File: config.mk
export PLATFORM = asap7
export DESIGN_NAME = ncc_scan_ctrl
export DESIGN_NICKNAME = d
export VERILOG_FILES = /design/src/rtl/ncc_scan_ctrl.sv
export SDC_FILE = /design/constraint.sdc
export NUM_CORES = 1
export LEC_CHECK = 0
export ABC_AREA = 1
export BUFFER_PORTS_ARGS = -buffer_cell BUFx2_ASAP7_75t_R
export CAP_MARGIN = 5
export CELL_PAD_IN_SITES_DETAIL_PLACEMENT = 0
export CELL_PAD_IN_SITES_GLOBAL_PLACEMENT = 1
export CORE_UTILIZATION = 35
export CORNER = TC
export CTS_CLUSTER_SIZE = 14
export DETAILED_ROUTE_END_ITERATION = 6
export PLACE_DENSITY_LB_ADDON = 0.1
export SLEW_MARGIN = 20
export SYNTH_ARGS = -nofsm -noshare
export SYNTH_HDL_FRONTEND = slang
export SYNTH_SLANG_ARGS = --single-unit
File: constraint.sdc
# times in ps, capacitances in fF
create_clock -name clk -period 390 [get_ports clk]
set_input_delay 58.5 -clock clk [delete_from_list [all_inputs] [get_ports clk]]
set_output_delay 58.5 -clock clk [all_outputs]
set_load 1 [all_outputs]
File: src/rtl/ncc_scan_ctrl.sv
// ncc_scan_ctrl: descriptor load and window-scan sequencer for the 16x16 NCC PE array
// Build option: define NCC_DESC_REUSE_EN to add keep_desc, which lets a start reuse the loaded descriptor.
// Ports:
//   clk, rst                       clock, asynchronous active-high reset
//   start / busy / done            search request, activity flag, one-cycle completion pulse
//   desc_valid/ready/data          descriptor word stream (64 words of 4 packed pixels, MSB byte first)
//   desc_word/load/row_sel/col_grp descriptor register strobe and PE row / column-group address to the array
//   win_valid/ready                search-window pixel stream
//   load_win/load_acc              array window-shift and accumulator load enables
//   score_in                       signed correlation score from the last array column
//   best_x/best_y/best_score       best-scoring template position and its score
//   keep_desc (optional)           skip the descriptor load when one is already resident
module ncc_scan_ctrl #(
    parameter int ARRAY_DIM    = 16,
    parameter int PIX_PER_WORD = 4,
    parameter int WIN_COLS     = 640,
    parameter int WIN_ROWS     = 32,
    parameter int SCORE_W      = 8
) (
    input  logic                                        clk,
    input  logic                                        rst,
    input  logic                                        start,
    output logic                                        busy,
    input  logic                                        desc_valid,
    output logic                                        desc_ready,
    input  logic [31:0]                                 desc_data,
    output logic [31:0]                                 desc_word,
    output logic                                        desc_load,
    output logic [$clog2(ARRAY_DIM)-1:0]                desc_row_sel,
    output logic [$clog2(ARRAY_DIM/PIX_PER_WORD)-1:0]   desc_col_grp,
    input  logic                                        win_valid,
    output logic                                        win_ready,
`ifdef NCC_DESC_REUSE_EN
    input  logic                                        keep_desc,
`endif
    output logic                                        load_win,
    output logic                                        load_acc,
    input  logic [SCORE_W-1:0]                          score_in,
    output logic [$clog2(WIN_COLS)-1:0]                 best_x,
    output logic [$clog2(WIN_ROWS)-1:0]                 best_y,
    output logic [SCORE_W-1:0]                          best_score,
    output logic                                        done
);
    localparam int NW = ARRAY_DIM * ARRAY_DIM / PIX_PER_WORD;
    localparam int WW = $clog2(NW);
    localparam int CW = $clog2(ARRAY_DIM / PIX_PER_WORD);
    localparam int XW = $clog2(WIN_COLS);
    localparam int YW = $clog2(WIN_ROWS);
    localparam logic [SCORE_W-1:0] MIN_SCORE = {1'b1, {(SCORE_W-1){1'b0}}};

    typedef enum logic [2:0] {IDLE, DESC_LOAD, SCAN, DRAIN, DONE} state_t;

    state_t             state_q;
    logic [WW-1:0]      word_idx_q;
    logic [XW-1:0]      col_q, pend_x_q, best_x_q;
    logic [YW-1:0]      row_q, pend_y_q, best_y_q;
    logic [SCORE_W-1:0] best_score_q;
    logic [31:0]        desc_word_q;
    logic               desc_load_q, pend_q, done_q;
    logic               win_xfer;
`ifdef NCC_DESC_REUSE_EN
    logic               desc_loaded_q;
`endif

    assign busy         = state_q != IDLE;
    assign desc_ready   = state_q == DESC_LOAD && !desc_load_q;
    assign win_ready    = state_q == SCAN;
    assign win_xfer     = win_ready && win_valid;
    assign load_win     = win_xfer;
    assign load_acc     = win_xfer;
    assign desc_load    = desc_load_q;
    assign desc_word    = desc_word_q;
    // word_idx still holds the accepted index during the strobe; it advances as the strobe ends
    assign desc_row_sel = word_idx_q[WW-1:CW];
    assign desc_col_grp = word_idx_q[CW-1:0];
    assign best_x       = best_x_q;
    assign best_y       = best_y_q;
    assign best_score   = best_score_q;
    assign done         = done_q;

    always_ff @(posedge clk or posedge rst) begin
        if (rst) begin
            state_q      <= IDLE;
            word_idx_q   <= '0;
            col_q        <= '0;
            row_q        <= '0;
            desc_word_q  <= '0;
            desc_load_q  <= 1'b0;
            pend_q       <= 1'b0;
            pend_x_q     <= '0;
            pend_y_q     <= '0;
            best_x_q     <= '0;
            best_y_q     <= '0;
            best_score_q <= MIN_SCORE;
            done_q       <= 1'b0;
`ifdef NCC_DESC_REUSE_EN
            desc_loaded_q <= 1'b0;
`endif
        end else begin
            done_q <= 1'b0;
            // score for the position accepted last cycle is on score_in now; strict > keeps the earliest tie
            if (pend_q && $signed(score_in) > $signed(best_score_q)) begin
                best_score_q <= score_in;
                best_x_q     <= pend_x_q;
                best_y_q     <= pend_y_q;
            end
            case (state_q)
                IDLE: if (start) begin
                    word_idx_q   <= '0;
                    col_q        <= '0;
                    row_q        <= '0;
                    best_score_q <= MIN_SCORE;
                    best_x_q     <= '0;
                    best_y_q     <= '0;
`ifdef NCC_DESC_REUSE_EN
                    state_q      <= keep_desc && desc_loaded_q ? SCAN : DESC_LOAD;
`else
                    state_q      <= DESC_LOAD;
`endif
                end
                DESC_LOAD: begin
                    if (desc_load_q) begin
                        desc_load_q <= 1'b0;
                        word_idx_q  <= word_idx_q + WW'(1);
                        if (word_idx_q == WW'(NW - 1)) begin
                            state_q <= SCAN;
`ifdef NCC_DESC_REUSE_EN
                            desc_loaded_q <= 1'b1;
`endif
                        end
                    end else if (desc_valid) begin
                        desc_word_q <= desc_data;
                        desc_load_q <= 1'b1;
                    end
                end
                SCAN: begin
                    // the template's right edge reaches the last array column once col >= ARRAY_DIM-1
                    pend_q <= win_xfer && col_q >= XW'(ARRAY_DIM - 1);
                    if (win_xfer) begin
                        pend_x_q <= col_q - XW'(ARRAY_DIM - 1);
                        pend_y_q <= row_q;
                        if (col_q == XW'(WIN_COLS - 1)) begin
                            col_q <= '0;
                            row_q <= row_q + YW'(1);
                            if (row_q == YW'(WIN_ROWS - 1))
                                state_q <= DRAIN;
                        end else begin
                            col_q <= col_q + XW'(1);
                        end
                    end
                end
                DRAIN: begin
                    pend_q  <= 1'b0;
                    done_q  <= 1'b1;
                    state_q <= DONE;
                end
                DONE: state_q <= IDLE;
                default: state_q <= IDLE;
            endcase
        end
    end
endmodule

==> flow_metrics.env, run 1 <==
export IMPL_worst_slew_pin_slew_ps=157.0
export IMPL_numCtsBuffers=9
export IMPL_drt_pre_antenna_iters=2
export IMPL_drtIter0Drc=73
export IMPL_hold_class="primary input to flip-flop"
export IMPL_die_width_um=16.52
export IMPL_design_area_um2=90.09
export IMPL_place_area_um2=88.44
export IMPL_area_growth_pct=22.16
export IMPL_htree_num_levels=3
export IMPL_cts_path_max_buffers=2
export IMPL_rsz0062_at_grt="false"
export IMPL_dieArea_um2=272.7
export IMPL_synthAdderAreaFrac_pct=0
export IMPL_finalHoldViolCount=0
export IMPL_synthSimpleGateAreaFrac_pct=21.59
export IMPL_postSynthAreaPerCell_um2=0.1384
export IMPL_leakage_nw=60.72
export IMPL_synth_top_cells_by_count="INVx1 (105), DFFASRHQNx1 (97), NOR2x1 (82)"
export IMPL_maxSlewViolCount=0
export IMPL_clock_sinks=97
export IMPL_yosys_area_top_type="DFFASRHQNx1"
export IMPL_drv_cap=0
export IMPL_cts_tree="done"
export IMPL_diodes=0
export IMPL_yosysMostFrequentCell="INVx1"
export IMPL_layout_nets=785
export IMPL_drive_above_1_share_pct=26.58
export IMPL_synth_compound_area_share_pct=16.81
export IMPL_crit_type="flip-flop to output port"
export IMPL_root_buffer="BUFx4"
export IMPL_synth_xor_area_share_pct=3.045
export IMPL_setup_slack_ps=37.72
export IMPL_ys_top_cells_by_area="DFFASRHQNx1 (50%), NOR2x1 (9.7%), AO21x1 (7.0%)"
export IMPL_overflow=0
export IMPL_globalplace_congestion=0.5198
export IMPL_endpoint_kind="output port"
export IMPL_gr_usage_all_layers_pct=6.511
export IMPL_place_worst_setup_slack_ps=69.99
export IMPL_drt_total_wl_um=1399
export IMPL_vias=4912
export IMPL_synth_warnings=1
export IMPL_cp_data_required_time_ps=332
export IMPL_cts_resized_gates=0
export IMPL_path_max_fanout=11
export IMPL_core_um2=207.1
export IMPL_grt_max_degree=66
export IMPL_tns_ps=0
export IMPL_setup_violations=0
export IMPL_worstPathArrival_ps=294
export IMPL_drc_errors=0
export IMPL_final_min_clock_period_ps=352.3
export IMPL_ys_ff_latch=97
export IMPL_synth_seq_area_share_pct=49.86
export IMPL_synth_distinct_cells=29
export IMPL_async_flop_share_pct=100.0
export IMPL_io_buffers=112
export IMPL_fin_worst_skew_ps=5.669
export IMPL_dp_hpwl_um=1037
export IMPL_syn_instance_count=533
export IMPL_timing_slew_headroom_pct=50.93
export IMPL_rows=53
export IMPL_cts_setup_buffers=0
export IMPL_outcome="complete, no violations"
export IMPL_ios=113
export IMPL_grt_pass1_vias=4642
export IMPL_fmax_mhz=2839
export IMPL_vias_per_cell=5.772
export IMPL_die_h_um=16.52
export IMPL_initial_utilization_pct=35.61
export IMPL_p_per_area_nw_per_um2=14300
export IMPL_grt_first_pass_wirelength_um=2275
export IMPL_cts_hold_fix_buffers=0
export IMPL_detail_route_antenna_nets=0
export IMPL_wire_per_inst_um=1.644
export IMPL_synth_comb_area_leader="simple AND/OR/NAND/NOR gates"
export IMPL_power_mw=1.289
export IMPL_clk_latency_ps=68
export IMPL_path_clk_slew_ps=31
export IMPL_yosys_most_used_dff="DFFASRHQNx1"
export IMPL_start_kind="flip-flop"
export IMPL_peakVddDrop_uv=3094
export IMPL_synth_top_cell_area_share_pct=49.86
export IMPL_fillerInstances=1127
export IMPL_netlist_area_um2=73.75
export IMPL_period_share_pct=90.33
==> where the power goes <==
| group | total, mW | internal, mW | switching, mW |
|---|---|---|---|
| Sequential | 0.501 | 0.416 | 0.0847 |
| Combinational | 0.622 | 0.301 | 0.321 |
| Clock | 0.166 | 0.0603 | 0.106 |
| Total | 1.29 | 0.777 | 0.511 |
==> layout make-up <==
class | instances | area [um^2] | area share (%)
tie | 97 | 4.243 | 4.710
sequential | 97 | 36.77 | 40.82
clock inverter | 5 | 0.4811 | 0.5341
multi-input combinational | 307 | 30.56 | 33.92
inverter | 110 | 4.913 | 5.454
timing repair buffer | 118 | 8.865 | 9.840
tap | 106 | 3.091 | 3.431
clock buffer | 11 | 1.166 | 1.295
==> state kept, by name, summed over array words and instances, names as in the netlist, 6 cells and up <==
| signal | count |
|---|---|
| desc_word | 32 |
| best_x | 10 |
| col_q | 10 |
| pend_x_q | 10 |
| best_score | 8 |
| word_idx_q | 6 |
==> cells by family after synthesis <==
logic type | after synthesis
flip-flops | 97
XOR/XNOR | 14
other | 1
buffers and inverters | 128
AO/OA/AOI/OAI | 120
AND/OR/NAND/NOR | 173
==> cells in the final DEF (no fill, tap or decap), types with 5 or more instances in the layout <==
cell type,netlist,routed
INVx2,5,5
AOI21x1,16,16
AO21x1,59,59
OA21x2,5,5
BUFx2,10,113
TIEHIx1,1,97
INVx1,105,104
NOR2x1,82,82
OAI21x1,32,32
AND3x1,13,13
AND2x2,34,34
XOR2x2,13,13
BUFx4,0,9
DFFASRHQNx1,97,97
NAND2x1,25,25
==> per-layer routing <==
layer | routed length [um] | GRT usage (%)
M7 | 0 | 0
M6 | 0 | 0
M5 | 84 | 2.249
M4 | 100 | 2.213
M3 | 630 | 12.18
M2 | 584 | 15.45
==> stage by stage <==
stage | cells | hold WS (ps) | util, %
after floorplan | 629 | 54.77 | -
after global placement | 835 | 57.08 | 42.71
after detailed placement | 835 | 57.09 | 42.71
after CTS | 851 | 2.785 | 43.50
after global routing | 851 | 0.08150 | 43.50
final | 851 | 5.879 | 43.50
==> worst max-delay path, cell delays in order, from the launching register on <==
cell,delay (ps)
DFFASRHQNx1,85
NAND2x2,27
NOR2x2,31
NAND2x2,24
INVx2,26
BUFx2,30
==> path summary, 6_finish.rpt <==
| path | slack (ps) | cells after the start | to | from |
|---|---|---|---|---|
| setup / recovery | 38 | 5 | load_win | state_q[2]$_DFFE_PP0P_ |
| hold / removal | 6 | 2 | desc_word[5]$_DFFE_PP0P_ | desc_data[5] |
| setup reg to reg | 65 | 6 | desc_word[26]$_DFFE_PP0P_ | state_q[0]$_DFFE_PP0P_ |
| hold reg to reg | 56 | 1 | pend_x_q[8]$_DFFE_PP0P_ | pend_x_q[8]$_DFFE_PP0P_ |
| max in group asynchronous | 248 | 3 | best_y[0]$_DFF_PP0_ | rst |
| min in group asynchronous | 12 | 2 | desc_word[26]$_DFFE_PP0P_ | rst |
Power figures use the tool's default switching activity.
==> run 2: changes to the inputs <==
--- a/config.mk
+++ b/config.mk
@@ -7,14 +7,16 @@
 export LEC_CHECK = 0
 export ABC_AREA = 1
 export BUFFER_PORTS_ARGS = -buffer_cell BUFx2_ASAP7_75t_R
-export CAP_MARGIN = 5
+export CAP_MARGIN = 0
 export CELL_PAD_IN_SITES_DETAIL_PLACEMENT = 0
 export CELL_PAD_IN_SITES_GLOBAL_PLACEMENT = 1
 export CORE_UTILIZATION = 35
 export CORNER = TC
+export CTS_BUF_LIST = BUFx4_ASAP7_75t_R BUFx8_ASAP7_75t_R
 export CTS_CLUSTER_SIZE = 14
 export DETAILED_ROUTE_END_ITERATION = 6
 export PLACE_DENSITY_LB_ADDON = 0.1
+export RECOVER_POWER = 25
 export SLEW_MARGIN = 20
 export SYNTH_ARGS = -nofsm -noshare
 export SYNTH_HDL_FRONTEND = slang
==> run 2 against run 1 <==
Register-to-register slack improved by 6 ps. Clock power barely moved. Critical endpoint unchanged. Wire length rose by 0.50%. Final area barely moved. The run now ends with slew limit unresolved. Sequential power barely moved.
==> flow_metrics.env, run 2 (synthesized netlist as in run 1, its figures left out) <==
export IMPL_core_um2=207.1
export IMPL_wl_m4_um=100
export IMPL_cts_tree="done"
export IMPL_violations="slew limit"
export IMPL_die_h_um=16.52
export IMPL_p_switching_uw=511.9
export IMPL_cp_data_required_time_ps=332
export IMPL_drive_above_1_share_pct=26.64
export IMPL_largest_reg_flops=32
export IMPL_pwr_share_clk_pct=13.0
export IMPL_rows=53
export IMPL_numCtsBuffers=9
export IMPL_endpoint_kind="output port"
export IMPL_p_int_uw=779.4
export IMPL_vias_per_cell=5.764
export IMPL_diodes=0
export IMPL_wire_per_inst_um=1.648
export IMPL_root_buffer="BUFx4"
export IMPL_crit_type="flip-flop to output port"
export IMPL_clock_sinks=97
export IMPL_peakVddDrop_uv=3090
export IMPL_fmax_mhz=2841
export IMPL_area_growth_pct=22.26
export IMPL_io_buffers=112
export IMPL_timing_slew_headroom_pct=-19.95
export IMPL_crit_chain="NAND2x2 > NOR2x2 > NAND2x2 > INVx2 > BUFx2"
export IMPL_holdCritStartpoint="desc_data[5]"
export IMPL_path_clk_slew_ps=32
export IMPL_dieArea_um2=272.7
export IMPL_swShare_pct=39.64
export IMPL_outcome="finished with violations"
export IMPL_setup_violations=0
export IMPL_wl_m3_um=634
export IMPL_globalplace_congestion=0.5198
export IMPL_cts_path_max_buffers=2
export IMPL_worst_slew_pin_slew_ps=383.8
export IMPL_path_max_fanout=11
export IMPL_critical_path_depth=5
export IMPL_top_layer="M5"
export IMPL_rsz0062_at_grt="false"
export IMPL_maxSlewViolCount=43
export IMPL_fin_worst_skew_ps=5.914
export IMPL_grt_max_degree=66
export IMPL_drt_total_wl_um=1406
export IMPL_wl_m2_um=592
export IMPL_layout_common_cells="BUFx2 (115), INVx1 (105), DFFASRHQNx1 (97), TIEHIx1 (97), NOR2x1 (82)"
export IMPL_crit_buf_inv=2
export IMPL_drtIter0Drc=93
export IMPL_hold_class="primary input to flip-flop"
export IMPL_start_kind="flip-flop"
export IMPL_leakage_nw=60.72
export IMPL_p_seq_share_pct=38.8
export IMPL_crit_slowest_cell="DFFASRHQNx1"
export IMPL_drt_pre_antenna_iters=4
export IMPL_p_per_area_nw_per_um2=14320
export IMPL_layout_nets=787
export IMPL_rr_startpoint="state_q[2]$_DFFE_PP0P_"
export IMPL_gr_usage_all_layers_pct=6.511
export IMPL_design_area_um2=90.16
export IMPL_finalHoldViolCount=0
export IMPL_reg2reg_depth=7
export IMPL_drv_cap=0
export IMPL_htree_num_levels=3
export IMPL_overflow=0
export IMPL_power_frac_comb_pct=48.1
export IMPL_ios=113
export IMPL_path_delay_family="flip-flops"
export IMPL_startpoint="state_q[2]$_DFFE_PP0P_"
export IMPL_holdPathStages=2
export IMPL_cts_resized_gates=0
export IMPL_layout_commonest_cell="BUFx2"
export IMPL_critPathMostFrequentCell="NAND2x2"
export IMPL_critical_path_max_stage_delay_ps=85
export IMPL_initial_utilization_pct=35.61
export IMPL_final_min_clock_period_ps=352.0
export IMPL_drc_errors=0
export IMPL_worstPathArrival_ps=294
export IMPL_dp_hpwl_um=1037
export IMPL_grt_first_pass_wirelength_um=2274
export IMPL_detail_route_antenna_nets=0
export IMPL_period_share_pct=90.26
export IMPL_vias=4917
export IMPL_tns_ps=0
export IMPL_grt_pass1_vias=4633
export IMPL_die_width_um=16.52
export IMPL_clk_latency_ps=68
export IMPL_place_area_um2=88.44
[run 2: cell count changes in the layout (fill, tap and decap cells not counted), sizes merged]
cell  change
BUF       +2
[run 2: cell type report]
type                    count  area, um^2
fillers                  1128       116.9
flip-flops and latches     97       36.77
multi-input cells         307       30.56
repair buffers            120       8.938
inverters                 110       4.884
tie cells                  97       4.243
well taps                 106       3.091
clock buffers              11       1.196
clock inverters             5      0.4811
[run 2: worst paths after layout]
path	to	slack, ps
worst max register to register	row_q[1]$_DFFE_PP0P_	71
min in group asynchronous	desc_word[26]$_DFFE_PP0P_	83
worst max-delay path	load_win	38
worst min register to register	pend_x_q[8]$_DFFE_PP0P_	56
max in group asynchronous	best_y[0]$_DFF_PP0_	63
worst min-delay path	desc_word[5]$_DFFE_PP0P_	5
[run 2: what timing repair did]
item	4_1_cts	5_1_grt
endpoints found under the hold margin	0	2
hold buffers	0	2
setup buffers	0	0
[run 2: power by group through the flow]
stage | combinational (mW) | clock, mW | sequential [mW]
2_1_floorplan | 0.485 | 0 | 0.501
3_3_place_gp | 0.624 | 0 | 0.510
3_5_place_dp | 0.627 | 0 | 0.511
4_1_cts | 0.630 | 0.173 | 0.502
5_1_grt | 0.661 | 0.183 | 0.510
6_report | 0.622 | 0.169 | 0.501
[run 2: stage by stage]
stage / utilization [%] / setup WS [ps] / power [mW] / cells / hold slack (ps)
3_3_place_gp: 42.71 / 75.96 / 1.134 / 835 / 57.08
4_1_cts: 43.52 / 34.70 / 1.305 / 851 / 2.837
6_report: 43.54 / 37.98 / 1.291 / 853 / 5.412
3_5_place_dp: 42.71 / 69.99 / 1.138 / 835 / 57.09
2_1_floorplan: - / 104.8 / 0.9860 / 629 / 54.77
5_1_grt: 43.54 / 21.61 / 1.354 / 853 / 0.01173
[run 2: per-layer routing]
| layer | vias up | GRT usage, % |
|---|---|---|
| M5 | 0 | 2.249 |
| M3 | 207 | 12.19 |
| M4 | 81 | 2.213 |
| M7 | - | 0 |
| M1 | 1953 | - |
| M6 | 0 | 0 |
| M2 | 2676 | 15.43 |
[run 2: worst register-to-register path: stages (launching register included)]
cell         delay, ps
DFFASRHQNx1         84
NAND2x2             21
NOR2x2              34
NAND2x2             19
AND2x2              41
AOI21x1             58
NOR2x1              28
AOI21x1             16
